Note: the PDK is modified. The flow below ran on IHP SG13G2 with a modified .lib file, in which the cells' delays, pin capacitances and power were randomly rescaled. The results are therefore not those of the original IHP SG13G2. The other PDK files (.lef, .gds, wire RC) are unchanged.

<file path="config.mk">
export PLATFORM = ihp-sg13g2
export DESIGN_NAME = alu_result_stage
export DESIGN_NICKNAME = d
export VERILOG_FILES = /design/src/rtl/alu_result_stage.sv
export SDC_FILE = /design/constraint.sdc
export NUM_CORES = 1
export LEC_CHECK = 0
export ABC_CLOCK_PERIOD_IN_PS = 1100
export BUFFER_PORTS_ARGS = -buffer_cell sg13g2_buf_1
export CAP_MARGIN = 10
export CORE_MARGIN = 20
export CORE_UTILIZATION = 45
export DETAILED_ROUTE_END_ITERATION = 10
export LIB_FILES = /design/modified/sg13g2_stdcell_typ_1p20V_25C.lib
export PLACE_DENSITY_LB_ADDON = 0.25
export SETUP_SLACK_MARGIN = 0.05
export SYNTH_ARGS = -nofsm -noshare
export SYNTH_HDL_FRONTEND = slang
export SYNTH_SLANG_ARGS = --single-unit
</file>
<file path="constraint.sdc">
create_clock -name clk -period 1.1 [get_ports clk]
set_input_delay 0.165 -clock clk [delete_from_list [all_inputs] [get_ports clk]]
set_output_delay 0.165 -clock clk [all_outputs]
set_load 0.005 [all_outputs]
</file>
<file path="src/rtl/alu_result_stage.sv">
// rtl/alu_result_stage.sv - ALU result capture into a 2-entry skid buffer plus architectural flag register
// Optional stall counter output enabled by defining ALU_RESULT_STALL_CNT_EN.
module alu_result_stage #(
  parameter int DATA_W     = 32,
  parameter int REG_ADDR_W = 5
) (
  input  logic                  clk,
  input  logic                  rst_n,
  input  logic                  flush_i,
  input  logic                  ex_valid_i,
  output logic                  ex_ready_o,
  input  logic [DATA_W-1:0]     ex_result_i,
  input  logic [3:0]            ex_flags_i,
  input  logic [REG_ADDR_W-1:0] ex_rd_i,
  input  logic                  ex_wen_i,
  input  logic                  ex_setflags_i,
  output logic                  wb_valid_o,
  input  logic                  wb_ready_i,
  output logic [DATA_W-1:0]     wb_result_o,
  output logic [REG_ADDR_W-1:0] wb_rd_o,
  output logic                  wb_wen_o,
  output logic [3:0]            flags_o
`ifdef ALU_RESULT_STALL_CNT_EN
  ,
  output logic [31:0]           stall_cnt_o
`endif
);

  logic                  main_valid;
  logic [DATA_W-1:0]     main_result;
  logic [3:0]            main_flags;
  logic [REG_ADDR_W-1:0] main_rd;
  logic                  main_wen;
  logic                  main_setflags;

  logic                  skid_valid;
  logic [DATA_W-1:0]     skid_result;
  logic [3:0]            skid_flags;
  logic [REG_ADDR_W-1:0] skid_rd;
  logic                  skid_wen;
  logic                  skid_setflags;

  logic                  flags_q;
  logic [3:0]            arch_flags;

  logic accept;
  logic transfer;
  logic main_free;
  logic skid_valid_nxt;

  assign accept    = ex_valid_i & ex_ready_o;
  assign transfer  = main_valid & wb_ready_i;
  assign main_free = ~main_valid | transfer;

  // Skid only fills when main is occupied and not draining; any drain of main empties it.
  always_comb begin
    skid_valid_nxt = 1'b0;
    if (!flush_i && !main_free)
      skid_valid_nxt = skid_valid | accept;
  end

  always_ff @(posedge clk or negedge rst_n) begin
    if (!rst_n) begin
      main_valid    <= 1'b0;
      main_result   <= '0;
      main_flags    <= '0;
      main_rd       <= '0;
      main_wen      <= 1'b0;
      main_setflags <= 1'b0;
      skid_valid    <= 1'b0;
      skid_result   <= '0;
      skid_flags    <= '0;
      skid_rd       <= '0;
      skid_wen      <= 1'b0;
      skid_setflags <= 1'b0;
      ex_ready_o    <= 1'b1;
      arch_flags    <= '0;
      flags_q       <= 1'b0;
    end else begin
      if (flush_i) begin
        main_valid <= 1'b0;
      end else if (main_free) begin
        if (skid_valid) begin
          main_valid    <= 1'b1;
          main_result   <= skid_result;
          main_flags    <= skid_flags;
          main_rd       <= skid_rd;
          main_wen      <= skid_wen;
          main_setflags <= skid_setflags;
        end else if (accept) begin
          main_valid    <= 1'b1;
          main_result   <= ex_result_i;
          main_flags    <= ex_flags_i;
          main_rd       <= ex_rd_i;
          main_wen      <= ex_wen_i;
          main_setflags <= ex_setflags_i;
        end else begin
          main_valid <= 1'b0;
        end
      end

      if (!flush_i && !main_free && accept) begin
        skid_result   <= ex_result_i;
        skid_flags    <= ex_flags_i;
        skid_rd       <= ex_rd_i;
        skid_wen      <= ex_wen_i;
        skid_setflags <= ex_setflags_i;
      end

      skid_valid <= skid_valid_nxt;
      ex_ready_o <= ~skid_valid_nxt;

      // Writeback has sampled the entry, so flags commit even in a flush cycle.
      if (transfer && main_setflags) begin
        arch_flags <= main_flags;
        flags_q    <= 1'b1;
      end
    end
  end

  assign wb_valid_o  = main_valid;
  assign wb_result_o = main_result;
  assign wb_rd_o     = main_rd;
  assign wb_wen_o    = main_wen;
  assign flags_o     = arch_flags;

  logic unused_ok;
  assign unused_ok = flags_q;

`ifdef ALU_RESULT_STALL_CNT_EN
  always_ff @(posedge clk or negedge rst_n) begin
    if (!rst_n)
      stall_cnt_o <= '0;
    else if (main_valid && !wb_ready_i && stall_cnt_o != 32'hFFFF_FFFF)
      stall_cnt_o <= stall_cnt_o + 32'd1;
  end
`endif

endmodule

</file>
<file path="ihp-sg13g2_excerpts/config.mk">
# From ihp-sg13g2/config.mk (excerpt)
# A value set with ?= is a default, which the design's own settings replace.
export DONT_USE_CELLS += \
sg13g2_lgcp_1 \
sg13g2_sighold \
sg13g2_slgcp_1 \
sg13g2_dfrbp_2
export MIN_ROUTING_LAYER    ?= Metal2
export MAX_ROUTING_LAYER    ?= Metal5
</file>
<file path="ihp-sg13g2_excerpts/tech.lef">
# From ihp-sg13g2/lef/sg13g2_tech.lef (excerpt)
LAYER Metal2
  TYPE ROUTING ;
  DIRECTION VERTICAL ;
  PITCH 0.48 ;
  WIDTH 0.20 ;
END Metal2
LAYER Metal3
  TYPE ROUTING ;
  DIRECTION HORIZONTAL ;
  PITCH 0.42 ;
  WIDTH 0.20 ;
END Metal3
LAYER Metal4
  TYPE ROUTING ;
  DIRECTION VERTICAL ;
  PITCH 0.48 ;
  WIDTH 0.20 ;
END Metal4
LAYER Metal5
  TYPE ROUTING ;
  DIRECTION HORIZONTAL ;
  PITCH 0.42 ;
  WIDTH 0.20 ;
END Metal5
# From ihp-sg13g2/lef/sg13g2_stdcell.lef (excerpt)
SITE CoreSite
  CLASS CORE ;
  SIZE 0.48 BY 3.78 ;
END CoreSite
</file>
<file path="ihp-sg13g2_excerpts/setRC.tcl">
# From ihp-sg13g2/setRC.tcl (excerpt)
# Resistance in kohm and capacitance in pF, per um of wire. Final timing uses extracted values instead.
set_layer_rc -layer Metal2 -resistance 2.53519E-03 -capacitance 1.69121E-04
set_layer_rc -layer Metal3 -resistance 1.54329E-03 -capacitance 1.82832E-04
set_layer_rc -layer Metal4 -resistance 6.31424E-04 -capacitance 1.66454E-04
set_layer_rc -layer Metal5 -resistance 6.84051E-04 -capacitance 8.57431E-05
set_wire_rc -signal -resistance 2.07259E-03 -capacitance 1.73072E-04
set_wire_rc -clock -resistance 2.48603E-03 -capacitance 1.44812E-04
</file>
<file path="ihp-sg13g2_excerpts/modified/cells.lib">
/* modified .lib (not the original values) */
/* An excerpt, not the whole library; the values are the modified ones that the flow read. Cells:
   for some kinds of gate, the type with the most total area after synthesis (run 1). It also covers
   part of the worst setup path after layout (run 1). Delay tables are given for some arcs of that
   path, cut to the rows and columns near its slews and loads. Where several tables fit an arc's
   edges, the slowest sets its delay; tables that set no delay on this path are left out. The other
   tables are samples, cut to their first index points. Everything else is left out. */
/* /design/modified/sg13g2_stdcell_typ_1p20V_25C.lib (modified) */
library (sg13g2_stdcell_typ_1p20V_25C) {
  delay_model : table_lookup;
  capacitive_load_unit (1,pf);
  leakage_power_unit : "1pW";
  time_unit : "1ns";
  voltage_unit : "1V";
  input_threshold_pct_fall : 50;
  input_threshold_pct_rise : 50;
  nom_voltage : 1.2;
  output_threshold_pct_fall : 50;
  output_threshold_pct_rise : 50;
  slew_lower_threshold_pct_fall : 20;
  slew_lower_threshold_pct_rise : 20;
  slew_upper_threshold_pct_fall : 80;
  slew_upper_threshold_pct_rise : 80;
  power_lut_template (POWER_7x7ds1) {
    variable_1 : input_transition_time;
    variable_2 : total_output_net_capacitance;
  }
  lu_table_template (TIMING_DELAY_7x7ds1) {
    variable_1 : input_net_transition;
    variable_2 : total_output_net_capacitance;
  }
  power_lut_template (passive_POWER_7x1ds1) {
    variable_1 : input_transition_time;
  }
  cell (sg13g2_a221oi_1) {
    area : 14.5152;
    cell_leakage_power : 74.1923;
    pin (Y) {
      direction : "output";
      function : "!((A1*A2)+(B1*B2)+C1)";
      max_capacitance : 0.3;
      timing () {
        related_pin : "B1";
        timing_sense : negative_unate;
        timing_type : combinational;
        when : "(A1 * !A2 * B2 * !C1)";
        cell_rise (TIMING_DELAY_7x7ds1) {
          index_1 ("0.0186, 0.0966, 0.174");
          index_2 ("0.001, 0.0234");
          values ( \
            "0.085892, 0.266609", \
            "0.109895, 0.293355", \
            "0.127427, 0.316725" \
          );
        }
      }
    }
    pin (A1) {
      direction : "input";
      capacitance : 0.00373785;
    }
    pin (A2) {
      direction : "input";
      capacitance : 0.00378311;
    }
    pin (B1) {
      direction : "input";
      capacitance : 0.00368491;
    }
    pin (B2) {
      direction : "input";
      capacitance : 0.00380594;
    }
    pin (C1) {
      direction : "input";
      capacitance : 0.00359843;
    }
  }
  cell (sg13g2_and2_1) {
    area : 9.072;
    cell_leakage_power : 86.6943;
    pin (X) {
      direction : "output";
      function : "(A*B)";
      max_capacitance : 0.3;
      timing () {
        related_pin : "A";
        timing_sense : positive_unate;
        timing_type : combinational;
        cell_rise (TIMING_DELAY_7x7ds1) {
          index_1 ("0.0186, 0.0966, 0.174");
          index_2 ("0.001, 0.0234");
          values ( \
            "0.0716013, 0.145889", \
            "0.106366, 0.181705", \
            "0.12918, 0.205411" \
          );
        }
      }
    }
    pin (A) {
      direction : "input";
      capacitance : 0.00269511;
    }
    pin (B) {
      direction : "input";
      capacitance : 0.00268829;
    }
  }
  cell (sg13g2_buf_2) {
    area : 9.072;
    pin (X) {
      direction : "output";
      function : "A";
      max_capacitance : 0.6;
      timing () {
        related_pin : "A";
        timing_sense : positive_unate;
        timing_type : combinational;
        cell_rise (TIMING_DELAY_7x7ds1) {
          index_1 ("0.0186, 0.0966, 0.174");
          index_2 ("0.001, 0.0468, 0.078");
          values ( \
            "0.0330803, 0.0744592, 0.100281", \
            "0.05517, 0.0971866, 0.12298", \
            "0.0694625, 0.112353, 0.138186" \
          );
        }
      }
    }
    pin (A) {
      direction : "input";
      capacitance : 0.00309073;
    }
  }
  cell (sg13g2_buf_8) {
    area : 23.5872;
    cell_leakage_power : 477.956;
    pin (X) {
      direction : "output";
      function : "A";
      max_capacitance : 2.4;
      internal_power () {
        related_pin : "A";
        rise_power (POWER_7x7ds1) {
          index_1 ("0.0186, 0.0966, 0.174");
          index_2 ("0.001, 0.1872, 0.312");
          values ( \
            "0.04318, 0.0481185, 0.0483683", \
            "0.0423294, 0.0457466, 0.0469282", \
            "0.042861, 0.0450314, 0.0453012" \
          );
        }
      }
    }
    pin (A) {
      direction : "input";
      capacitance : 0.0101076;
    }
  }
  cell (sg13g2_dfrbpq_1) {
    area : 48.9888;
    cell_leakage_power : 357.361;
    pin (Q) {
      direction : "output";
      function : "IQ";
      max_capacitance : 0.3;
      timing () {
        related_pin : "CLK";
        timing_sense : non_unate;
        timing_type : rising_edge;
        cell_rise (TIMING_DELAY_7x7ds1) {
          index_1 ("0.0186, 0.0966");
          index_2 ("0.001, 0.0234, 0.039, 0.0648");
          values ( \
            "0.143807, 0.203832, 0.243682, 0.309803", \
            "0.178372, 0.238926, 0.278883, 0.344674" \
          );
        }
      }
    }
    pin (CLK) {
      direction : "input";
      capacitance : 0.00360058;
      internal_power () {
        rise_power (passive_POWER_7x1ds1) {
          index_1 ("0.0186, 0.0966, 0.174");
          values ( \
            "0.00938978, 0.00906142, 0.00908386" \
          );
        }
      }
    }
    pin (D) {
      direction : "input";
      capacitance : 0.00184551;
    }
    pin (RESET_B) {
      direction : "input";
      capacitance : 0.00661266;
    }
    ff (IQ,IQN) {
      clear : "RESET_B'";
      clocked_on : "CLK";
      next_state : "D";
    }
  }
  cell (sg13g2_inv_1) {
    area : 5.4432;
    cell_leakage_power : 42.2121;
    pin (Y) {
      direction : "output";
      function : "!(A)";
      max_capacitance : 0.3;
      timing () {
        related_pin : "A";
        timing_sense : negative_unate;
        timing_type : combinational;
        cell_fall (TIMING_DELAY_7x7ds1) {
          index_1 ("0.0186, 0.0966, 0.174, 0.3294");
          index_2 ("0.001, 0.0234");
          values ( \
            "0.0117314, 0.0425674", \
            "0.0234137, 0.0695315", \
            "0.02974, 0.089618", \
            "0.0377412, 0.119676" \
          );
        }
      }
    }
    pin (A) {
      direction : "input";
      capacitance : 0.0031542;
    }
  }
  cell (sg13g2_mux2_1) {
    area : 18.144;
    cell_leakage_power : 184.754;
    pin (X) {
      direction : "output";
      function : "(!S*A0)+(S*A1)";
      max_capacitance : 0.3;
      timing () {
        related_pin : "S";
        timing_sense : negative_unate;
        timing_type : combinational;
        when : "(A0 * !A1)";
        cell_fall (TIMING_DELAY_7x7ds1) {
          index_1 ("0.0966, 0.174, 0.3294");
          index_2 ("0.001, 0.0234");
          values ( \
            "0.187471, 0.259417", \
            "0.21066, 0.282477", \
            "0.243922, 0.315842" \
          );
        }
      }
      internal_power () {
        related_pin : "S";
        rise_power (POWER_7x7ds1) {
          index_1 ("0.0186, 0.0966");
          index_2 ("0.001, 0.0234, 0.039");
          values ( \
            "0.0119813, 0.0124837, 0.01252", \
            "0.0118608, 0.0123377, 0.0124148" \
          );
        }
      }
    }
    pin (A0) {
      direction : "input";
      capacitance : 0.00364252;
    }
    pin (A1) {
      direction : "input";
      capacitance : 0.00377884;
    }
    pin (S) {
      direction : "input";
      capacitance : 0.00661591;
    }
  }
  cell (sg13g2_nand2b_2) {
    area : 14.5152;
    cell_leakage_power : 93.5685;
    pin (Y) {
      direction : "output";
      function : "!(!A_N*B)";
      max_capacitance : 0.6;
      timing () {
        related_pin : "A_N";
        timing_sense : positive_unate;
        timing_type : combinational;
        cell_rise (TIMING_DELAY_7x7ds1) {
          index_1 ("0.0186, 0.0966, 0.174");
          index_2 ("0.001, 0.0468");
          values ( \
            "0.0529623, 0.106259", \
            "0.0837049, 0.137492", \
            "0.104475, 0.159145" \
          );
        }
      }
    }
    pin (A_N) {
      direction : "input";
      capacitance : 0.00270561;
    }
    pin (B) {
      direction : "input";
      capacitance : 0.00690726;
    }
  }
  cell (sg13g2_nor3_2) {
    area : 16.3296;
    cell_leakage_power : 103.998;
    pin (Y) {
      direction : "output";
      function : "!(A+B+C)";
      max_capacitance : 0.6;
      timing () {
        related_pin : "A";
        timing_sense : negative_unate;
        timing_type : combinational;
        cell_rise (TIMING_DELAY_7x7ds1) {
          index_1 ("0.0186, 0.0966");
          index_2 ("0.001, 0.0468, 0.078");
          values ( \
            "0.0572527, 0.225101, 0.3377", \
            "0.0778101, 0.247534, 0.360541" \
          );
        }
      }
    }
    pin (A) {
      direction : "input";
      capacitance : 0.00783318;
    }
    pin (B) {
      direction : "input";
      capacitance : 0.00782245;
    }
    pin (C) {
      direction : "input";
      capacitance : 0.00757772;
    }
  }
}
</file>
(results with the modified .lib)
# [Cells and area after synthesis (run 1), for the excerpt's cell types]
[synth_cells_by_type] cell_type="dfrbpq_1" count=93 total_area_um2=4556.0
[synth_cells_by_type] cell_type="mux2_1" count=130 total_area_um2=2358.7
[synth_cells_by_type] cell_type="buf_8" count=4 total_area_um2=94.3
[synth_cells_by_type] cell_type="buf_2" count=5 total_area_um2=45.4
[synth_cells_by_type] cell_type="nand2b_2" count=2 total_area_um2=29.0
[synth_cells_by_type] cell_type="inv_1" count=3 total_area_um2=16.3
[synth_cells_by_type] cell_type="nor3_2" count=1 total_area_um2=16.3
[synth_cells_by_type] cell_type="a221oi_1" count=1 total_area_um2=14.5
[synth_cells_by_type] cell_type="and2_1" count=1 total_area_um2=9.1
[synth_cells_by_type] cell_type="types not in the excerpt (5)" count=11 total_area_um2=123.4
[synth_cells_by_type] cell_type="all cells" count=251 total_area_um2=7263.0

# [Cell delays on the worst setup path of the routed design (run 1)]
# With extracted wires. A load is pins plus wire; the timer also models wire resistance, so a delay can differ from the table's value at that load.
[layout_path_start] kind="register -> register" launch_clock_arrival_ns=0.1988
[layout_path_arcs] cell_type="dfrbpq_1" arc="CLK to Q" edge_in_out="rise to rise" input_wire_delay_ns=0.0000 input_slew_ns=0.0202 load_pF=0.0334 cell_delay_ns=0.2296
[layout_path_arcs] cell_type="inv_1" arc="A to Y" edge_in_out="rise to fall" input_wire_delay_ns=0.0003 input_slew_ns=0.1294 load_pF=0.0099 cell_delay_ns=0.0466
[layout_path_arcs] cell_type="a221oi_1" arc="B1 to Y" edge_in_out="fall to rise" input_wire_delay_ns=0.0001 input_slew_ns=0.0331 load_pF=0.0041 cell_delay_ns=0.1152
[layout_path_arcs] cell_type="buf_2" arc="A to X" edge_in_out="rise to rise" input_wire_delay_ns=0.0000 input_slew_ns=0.1080 load_pF=0.0114 cell_delay_ns=0.0668
[layout_path_arcs] cell_type="buf_2" arc="A to X" edge_in_out="rise to rise" input_wire_delay_ns=0.0002 input_slew_ns=0.0221 load_pF=0.0451 cell_delay_ns=0.0736
[layout_path_arcs] cell_type="buf_1" arc="A to X" edge_in_out="rise to rise" input_wire_delay_ns=0.0002 input_slew_ns=0.0592 load_pF=0.0440 cell_delay_ns=0.1122
[layout_path_arcs] cell_type="mux2_1" arc="S to X" edge_in_out="rise to fall" input_wire_delay_ns=0.0001 input_slew_ns=0.1087 load_pF=0.0045 cell_delay_ns=0.2022
[layout_capture] arrival_ns=1.0461 required_ns=1.1878 slack_ns=0.1417

(results with the modified .lib)
==> results.py, run 1 <==
metrics = {
    "finish": {
        "final_util_pct": 55.41,
        "nets": 437,
        "antenna_cells": 0,
        "final_cell_mix": "130 x mux2_1, 118 x buf_1, 93 x dfrbpq_1",
        "synthToLayoutAreaGrowth_pct": 16.94,
        "drive_above_1_share_pct": 9.744,
        "mostFrequentLayoutCell": "mux2_1",
        "fin_area_mm2": 0.008493,
    },
    "routing": {
        "metal4_length_um": 2,
        "vias": 2301,
        "first_pass_iters": 3,
        "drtIter0Drc": 78,
        "wl_metal2_um": 5867,
        "drt-total-wl_um": 12120,
        "wl_per_cell_um": 31.08,
        "wl_metal3_um": 6252,
        "drc": 0,
        "vias_per_cell": 5.900,
        "ant_nets": 0,
    },
    "placement": {
        "place_area_mm2": 0.008076,
        "io_buffers": 91,
        "gp_congestion": 0.5200,
        "dp_hpwl_um": 9484,
    },
    "synthesis": {
        "synth_warnings": 1,
        "ys_seq_area_share_pct": 62.73,
        "synth_cells": 251,
        "synth_cell_type_count": 14,
        "ys_ff_latch": 93,
        "syn_area_mm2": 0.007263,
        "synth_nets": 299,
        "syn_avg_cell_area_um2": 28.94,
    },
    "timing": {
        "setup_viol": 0,
        "grt_setup_unrepaired": "no",
        "setup_tns_ns": 0,
        "max_slew_margin_pct": 93.39,
        "drv_fanout": 1,
        "fmax_mhz": 1043,
        "slew_violations": 0,
        "fin_crit_sh_pct": 87.12,
        "hold_viol": 0,
        "period_needed_ns": 0.9583,
        "skew_ns": 0.002309,
        "tightest_slew_ns": 0.1658,
    },
    "power_and_ir_drop": {
        "p_leak_nw": 377.7,
        "peakVddDrop_mv": 14.71,
        "finalPower_mw": 8.426,
        "p_per_area_mw_per_mm2": 992.1,
    },
    "global_routing": {
        "grt_max_degree": 17,
        "gr-usage-metal4_pct": 0,
        "track_usage_pct": 6.086,
        "grt_pass1_wl_um": 18970,
        "antenna_found_initial": 0,
        "gr-total-overflow": 0,
        "grt_pass1_vias": 2790,
        "grtUsagemetal3_pct": 11.11,
        "metal2_usage_pct": 13.46,
        "grt.busiest_layer": "Metal2",
    },
    "clock_tree": {
        "htree_num_levels": 4,
        "clk_pin_slew_ns": 0.02,
        "cts_buffer_depth": 2,
        "clk_latency_ns": 0.20,
        "post-cts-setup-buffers": 0,
        "clockRootBuffer": "buf_4",
        "cts.sinks": 93,
        "postCtsHoldBufs": 0,
        "cts_buffers": 17,
        "cts_resized": 0,
        "cts_tree": "done",
    },
    "worst_setup_path": {
        "critPathRequiredTime_ns": 1.19,
        "worstSetupPathType": "register to register",
        "cp_cell_sequence": "inv_1, a221oi_1, buf_2, buf_2, buf_1, mux2_1",
        "start_kind": "register",
        "cpPeakStageDelay_ns": 0.23,
        "end_kind": "register",
        "cpMostUsedCell": "buf_2",
        "worst-path-max-fanout": 7,
        "crit_slowest_cell": "dfrbpq_1",
        "cp_data_arrival_time_ns": 1.05,
    },
    "floorplanning": {
        "die_x_um": 167.0,
        "die_h_um": 167.0,
        "start_util_pct": 47.38,
        "num_rows": 32,
        "taps": 0,
        "die-area_mm2": 0.02790,
        "ios": 92,
        "core_mm2": 0.01533,
    },
    "run_status": {
        "outcome": "finished with violations",
        "failed_checks": "max-fanout violations",
    },
    "hold_path": {
        "hp-class": "input pin to register",
    },
    "run": {
        "cap_viol_max_count": 0,
    },
}
state kept, by name, indices dropped and copies added (netlist names):
signal,count
wb_rd_o,5
main_setflags,1
skid_rd,5
skid_result,32
skid_setflags,1
wb_wen_o,1
main_flags,4
ex_ready_o,1
skid_flags,4
flags_o,4
skid_valid,1
wb_result_o,32
skid_wen,1
wb_valid_o,1
cell type report:
class                      count  area [um^2]
clock buffer                  17        391.9
clock inverter                 3        16.33
fill                         782         6835
inverter                       3        16.33
multi-input combinational    141         2515
sequential                    93         4556
timing repair buffer         133        997.9
routing by layer:
layer   part of all wire [%]  up-vias
Metal5                     0        -
Metal4                 0.016        0
Metal3                    52        2
Metal2                    48     1045
Metal1                     -     1254
synthesized netlist by cell type:
library cell / instances / area, um^2
buf_1: 5 / 36.29
nand2b_2: 2 / 29.03
buf_8: 4 / 94.35
nor3_1: 1 / 9.072
a221oi_1: 1 / 14.52
dfrbpq_1: 93 / 4556
mux2_1: 130 / 2359
a21oi_1: 1 / 9.072
nor3_2: 1 / 16.33
inv_1: 3 / 16.33
nand3_1: 1 / 9.072
mux2_2: 3 / 59.88
and2_1: 1 / 9.072
buf_2: 5 / 45.36
power by group:
group / switching [mW] / internal [mW]
Clock: 0.951 / 1.29
Sequential: 0.297 / 4.75
Combinational: 0.373 / 0.773
Total: 1.62 / 6.80
kinds of logic after synthesis:
kind of cell           synth area share [%]
buffers and inverters                 2.648
AND/OR/NAND/NOR                      0.9993
multiplexers                          33.30
flip-flops                            62.73
AO/OA/AOI/OAI                        0.3248
worst max-delay path: cells and delay by family, from the launching register on:
kind | cells | cell delay (ns)
buffers and inverters | 4 | 0.30
DFF | 1 | 0.23
muxes | 1 | 0.20
AOI/OAI and AO/OA | 1 | 0.12
path summary, 6_finish.rpt:
path	to	slack, ns	start	depth (start not counted)
worst max-delay path	main_flags[0]$_DFFE_PN0P_	0.14	skid_valid$_DFF_PN0_	6
worst max register to register	main_flags[0]$_DFFE_PN0P_	0.14	skid_valid$_DFF_PN0_	6
max in group asynchronous	wb_result_o[1]$_DFFE_PN0P_	0.62	rst_n	3
worst min register to register	wb_result_o[1]$_DFFE_PN0P_	0.31	wb_result_o[1]$_DFFE_PN0P_	1
worst min-delay path	wb_valid_o$_DFFE_PN0P_	0.12	flush_i	2
min in group asynchronous	flags_o[1]$_DFFE_PN0P_	0.19	rst_n	1
stage by stage:
step,hold WS [ns],worst slack (ns),cells
final,0.1152,0.1417,390
after detailed placement,0.3045,0.1047,369
after floorplan,0.2140,0.1974,251
after global placement,0.2975,0.1286,369
after global routing,0.09573,0.08877,390
after CTS,0.1046,0.1078,389
Note: power is estimated with default switching activity, not from simulation.
==> inputs of run 2 (changes only) <==
- GPL_TIMING_DRIVEN: not set -> 0
- PLACE_DENSITY: not set -> 0.69
- PLACE_DENSITY_LB_ADDON: 0.25 -> not set
(results with the modified .lib)
==> run 2 against run 1 <==
The run still ends with max-fanout violations unresolved. Die area did not move. Worst setup slack worse by 0.024 ns. First-iteration DRC count rose by 9.0%. Via count up 0.17%. Final area up 0.96%. Combinational power is essentially flat. Critical path type unchanged. Critical endpoint is now skid_result[31]$_DFFE_PN0P_.
==> results.py, run 2 (synthesis gave the netlist of run 1 again) <==
metrics = {
    "timing": {
        "skew_ns": 0.004329,
        "drv_fanout": 1,
        "fmax_mhz": 1018,
        "setup_viol": 0,
        "slew_violations": 0,
        "fin_crit_sh_pct": 89.30,
        "setup_slack_ns": 0.1177,
        "hold_viol": 0,
        "max_slew_margin_pct": 89.03,
        "tightest_slew_ns": 0.2750,
        "period_needed_ns": 0.9824,
        "grt_setup_unrepaired": "no",
    },
    "worst_setup_path": {
        "cp_cell_sequence": "nand2b_2, nor3_2, buf_8, buf_8, buf_1, mux2_1",
        "cp_data_arrival_time_ns": 1.07,
        "worst-path-max-fanout": 8,
        "end_kind": "register",
        "worstSetupPathType": "register to register",
        "cpPeakStageDelay_ns": 0.23,
        "cpMostUsedCell": "buf_8",
        "start_kind": "register",
        "critPathRequiredTime_ns": 1.19,
        "crit_slowest_cell": "mux2_1",
    },
    "floorplanning": {
        "core_mm2": 0.01533,
        "die-area_mm2": 0.02790,
        "start_util_pct": 47.38,
        "ios": 92,
        "num_rows": 32,
        "die_x_um": 167.0,
        "taps": 0,
        "die_h_um": 167.0,
    },
    "routing": {
        "drc": 0,
        "drtIter0Drc": 85,
        "first_pass_iters": 4,
        "ant_nets": 0,
        "wl_per_cell_um": 32.12,
        "vias": 2305,
        "wl_metal3_um": 6311,
        "drt-total-wl_um": 12590,
        "vias_per_cell": 5.880,
        "dr.max_layer_used": "Metal4",
        "wl_metal2_um": 6233,
        "metal4_length_um": 47,
    },
    "hold_path": {
        "hp-class": "input pin to register",
    },
    "run_status": {
        "failed_checks": "max-fanout violations",
        "outcome": "finished with violations",
    },
    "finish": {
        "instances_no_fill": 392,
        "final.fill_count": 762,
        "mostFrequentLayoutCell": "mux2_1",
        "drive_above_1_share_pct": 9.694,
        "synthToLayoutAreaGrowth_pct": 18.06,
        "nets": 439,
        "antenna_cells": 0,
        "final_cell_mix": "130 x mux2_1, 120 x buf_1, 93 x dfrbpq_1",
    },
    "run": {
        "cap_viol_max_count": 0,
    },
    "placement": {
        "dp_hpwl_um": 9693,
        "io_buffers": 91,
        "gp_congestion": 0.5219,
        "pre_cts_slack_ns": -0.1931,
        "placedCellCount": 370,
    },
    "clock_tree": {
        "cts_buffers": 17,
        "clk_latency_ns": 0.20,
        "clockRootBuffer": "buf_4",
        "cts_buffer_depth": 2,
        "cts.sinks": 93,
        "clk_pin_slew_ns": 0.02,
        "htree_num_levels": 4,
        "cts_tree": "done",
    },
    "power_and_ir_drop": {
        "peakVddDrop_mv": 8.401,
        "p_leak_nw": 378.6,
        "combPwrFrac_pct": 13.6,
        "p_per_area_mw_per_mm2": 982.6,
        "p_sw_share_pct": 19.19,
        "power.share.clock_pct": 26.6,
        "switchingPower_mw": 1.617,
        "internal_power_mw": 6.809,
        "finalPower_mw": 8.426,
        "power_frac_seq_pct": 59.8,
    },
    "global_routing": {
        "grt_max_degree": 17,
        "gr-total-overflow": 0,
        "antenna_found_initial": 0,
        "grt_pass1_vias": 2693,
        "track_usage_pct": 6.288,
        "grt_pass1_wl_um": 19380,
    },
}
run 2: worst paths after layout:
kind / cells after the start / slack [ns] / startpoint / to
min: 2 / 0.11 / flush_i / wb_valid_o$_DFFE_PN0P_
max reg2reg: 6 / 0.12 / wb_valid_o$_DFFE_PN0P_ / skid_result[31]$_DFFE_PN0P_
max: 6 / 0.12 / wb_valid_o$_DFFE_PN0P_ / skid_result[31]$_DFFE_PN0P_
min in group asynchronous: 2 / 0.24 / rst_n / wb_result_o[25]$_DFFE_PN0P_
min reg2reg: 2 / 0.30 / wb_valid_o$_DFFE_PN0P_ / skid_valid$_DFF_PN0_
max in group asynchronous: 4 / 0.51 / rst_n / wb_wen_o$_DFFE_PN0P_
run 2: area by class of cell:
type	instances	area (um^2)	share of cell area [%]
clock inverter	3	16.33	0.1904
multi-input combinational	141	2515	29.33
clock buffer	17	391.9	4.570
inverter	3	16.33	0.1904
buffer	14	177.8	2.074
timing repair buffer	121	901.8	10.52
sequential	93	4556	53.13
run 2: through the flow:
stage / TNS, ns / instance area [um^2] / hold slack (ns) / utilization (%)
floorplan: 0 / 7263 / 0.2140 / -
global placement: -79.11 / 7923 / 0.2936 / 51.69
detailed placement: -5.405 / 8127 / 0.2978 / 53.02
CTS: 0 / 8573 / 0.09474 / 55.93
global route: 0 / 8575 / 0.09310 / 55.94
finish: 0 / 8575 / 0.1100 / 55.94
run 2: critical path, delay by kind of cell (launching register included):
kind / cells / cell delay [ns]
flip-flops: 1 / 0.20
multiplexers: 1 / 0.23
buffers and inverters: 3 / 0.27
AND/OR/NAND/NOR: 2 / 0.17
run 2: power by group through the flow:
stage	combinational [mW]	sequential [mW]	clock, mW
after floorplan	0.726	5.00	0
after global placement	1.13	5.05	0
after detailed placement	1.18	5.06	0
after CTS	1.18	5.05	2.28
after global routing	1.26	5.10	2.39
final	1.15	5.04	2.24
run 2: what timing repair did:
action                     CTS  global route
setup endpoints to repair   64            31
gates resized for setup      4             1
setup buffers                2             0
hold buffers                 0             0
pin swaps                    1             0
run 2: routing by layer:
metal | vias up | track usage, %
Metal5 | - | 0
Metal3 | 8 | 10.85
Metal2 | 1030 | 14.72
Metal4 | 0 | 0
Metal1 | 1267 | -
==> inputs of run 3 (changes only) <==
- ABC_AREA: not set -> 1
- PLACE_DENSITY: 0.69 -> 0.68
(results with the modified .lib)
==> run 3 against run 2 <==
Maximum frequency is 3.4% higher. Register-to-register slack improved by 0.03 ns. Critical endpoint is now skid_result[7]$_DFFE_PN0P_. Largest cell class unchanged. Highest routed layer is now Metal5. Global-route usage is 1.8 points higher. Area after synthesis grew 16%. The flow still finishes with violations (max-fanout violations).
==> results.py, run 3 <==
metrics = {
    "clock_tree": {
        "clockRootBuffer": "buf_4",
        "clk_latency_ns": 0.20,
        "clk_pin_slew_ns": 0.02,
        "cts_buffers": 17,
        "post-cts-setup-buffers": 2,
        "cts_resized": 0,
        "cts_tree": "done",
        "htree_num_levels": 4,
        "cts_buffer_depth": 2,
        "postCtsHoldBufs": 0,
        "cts.sinks": 93,
    },
    "routing": {
        "drt-total-wl_um": 18110,
        "wl_per_cell_um": 25.58,
        "ant_nets": 0,
        "drc": 0,
        "vias_per_cell": 5.571,
        "drtIter0Drc": 175,
        "vias": 3944,
        "first_pass_iters": 4,
    },
    "worst_setup_path": {
        "worstReg2RegStart": "wb_valid_o$_DFFE_PN0P_",
        "start_kind": "register",
        "endpoint": "skid_result[7]$_DFFE_PN0P_",
        "end_kind": "register",
        "critPathRequiredTime_ns": 1.19,
        "worst-path-max-fanout": 8,
        "worstSetupPathType": "register to register",
        "rrSetupSlack_ns": 0.15,
        "cp_data_arrival_time_ns": 1.04,
        "r2r-end": "skid_result[7]$_DFFE_PN0P_",
        "r2r.worst_path.cells": 10,
        "startpoint": "wb_valid_o$_DFFE_PN0P_",
    },
    "run_status": {
        "failed_checks": "max-fanout violations",
        "outcome": "finished with violations",
    },
    "finish": {
        "drive_above_1_share_pct": 17.80,
        "antenna_cells": 0,
        "final_util_pct": 54.72,
        "synthToLayoutAreaGrowth_pct": 17.20,
        "instances_no_fill": 708,
        "mostFrequentLayoutCell": "nand2_1",
        "fin_area_mm2": 0.009903,
        "final_cell_mix": "224 x nand2_1, 159 x buf_1, 93 x dfrbpq_1",
        "nets": 755,
    },
    "floorplanning": {
        "die_x_um": 177.0,
        "num_rows": 35,
        "taps": 0,
        "die_h_um": 177.0,
        "die-area_mm2": 0.03134,
        "core_mm2": 0.01810,
        "ios": 92,
        "start_util_pct": 46.69,
    },
    "placement": {
        "place_area_mm2": 0.009473,
        "placedCellCount": 686,
        "io_buffers": 91,
        "dp_hpwl_um": 14690,
        "gp_congestion": 0.5099,
    },
    "synthesis": {
        "syn_area_mm2": 0.008450,
        "synth_cell_type_count": 15,
        "syn_avg_cell_area_um2": 15.50,
        "yosysTopAreaCellShare_pct": 53.92,
        "synth_cells": 545,
        "synth_warnings": 1,
        "synth_most_common_cell": "nand2_1",
        "ys_seq_area_share_pct": 53.92,
        "ys_ff_latch": 93,
        "synth_nets": 593,
        "synth_area_leaders": "dfrbpq_1 54%, nand2_1 19%, nand2_2 11%",
        "synth_top_area_cell": "dfrbpq_1",
        "synth_flop_cell": "dfrbpq_1",
        "synth_common_cells": "224 x nand2_1, 93 x dfrbpq_1, 87 x nand3_1",
    },
    "global_routing": {
        "antenna_found_initial": 0,
        "grt_pass1_wl_um": 28140,
        "grt_pass1_vias": 4247,
        "gr-total-overflow": 0,
        "track_usage_pct": 8.039,
        "grt_max_degree": 17,
    },
    "timing": {
        "grt_setup_unrepaired": "no",
        "period_needed_ns": 0.9504,
        "setup_viol": 0,
        "setup_tns_ns": 0,
        "slew_violations": 0,
        "max_slew_margin_pct": 92.31,
        "drv_fanout": 1,
        "fin_crit_sh_pct": 86.40,
        "hold_viol": 0,
        "whs_ns": 0.1011,
        "tightest_slew_ns": 0.1928,
        "fmax_mhz": 1052,
        "skew_ns": 0.003115,
    },
    "power_and_ir_drop": {
        "p_per_area_mw_per_mm2": 854.8,
        "p_leak_nw": 422.2,
        "peakVddDrop_mv": 14.83,
    },
    "hold_path": {
        "hp-class": "input pin to register",
    },
    "run": {
        "cap_viol_max_count": 0,
    },
}
-- run 3: logic make-up after synthesis --
logic type / count (synthesis) / share of synthesized area (%)
flip-flops: 93 / 53.92
buffers and inverters: 47 / 5.669
AND/OR/NAND/NOR: 401 / 39.98
AO/OA/AOI/OAI: 4 / 0.4295
-- run 3: area by class of cell --
cell class	instances	area, um^2
clock inverter	3	16.33
inverter	11	74.39
fill	1055	8196
timing repair buffer	143	1045
sequential	93	4556
buffer	36	404.6
clock buffer	17	391.9
multi-input combinational	405	3415
-- run 3: worst min path at each step --
stage                                    from                          to  slack (ns)  cells past startpoint
global placement       flags_o[2]$_DFFE_PN0P_      flags_o[2]$_DFFE_PN0P_        0.24                      2
global route                   ex_result_i[1]  skid_result[1]$_DFFE_PN0P_        0.09                      3
detailed placement     flags_o[3]$_DFFE_PN0P_      flags_o[3]$_DFFE_PN0P_        0.25                      2
CTS                            ex_result_i[1]  skid_result[1]$_DFFE_PN0P_        0.09                      3
finish                          ex_setflags_i   skid_setflags$_DFFE_PN0P_        0.10                      3
floorplan           main_setflags$_DFFE_PN0P_   main_setflags$_DFFE_PN0P_        0.24                      2
-- run 3: routing by layer --
layer | wire length (um) | up-vias | track usage, %
Metal1 | - | 2115 | -
Metal2 | 9675 | 1767 | 20.11
Metal3 | 8065 | 56 | 12.89
Metal4 | 363 | 6 | 0
Metal5 | 5 | - | 0
-- run 3: where the power goes --
group | switching, mW | total, mW | internal [mW]
Clock | 0.995 | 2.28 | 1.29
Sequential | 0.306 | 5.02 | 4.71
Combinational | 0.657 | 1.17 | 0.509
-- run 3: per-stage QoR --
step	worst slack [ns]	power (mW)
4_1_cts	0.1266	8.524
3_5_place_dp	0.02402	6.227
6_report	0.1496	8.465
2_1_floorplan	0.4230	5.670
3_3_place_gp	-0.8952	6.131
5_1_grt	0.08952	8.799
-- run 3: worst max-delay path, stage by stage (launching register included) --
cell and delay (ns):
dfrbpq_1 0.19, nand2_2 0.06, nor2_2 0.06, buf_8 0.05, buf_1 0.10, nand2_2 0.06
buf_4 0.06, buf_8 0.05, buf_1 0.13, nand2_2 0.05, nand2_2 0.03
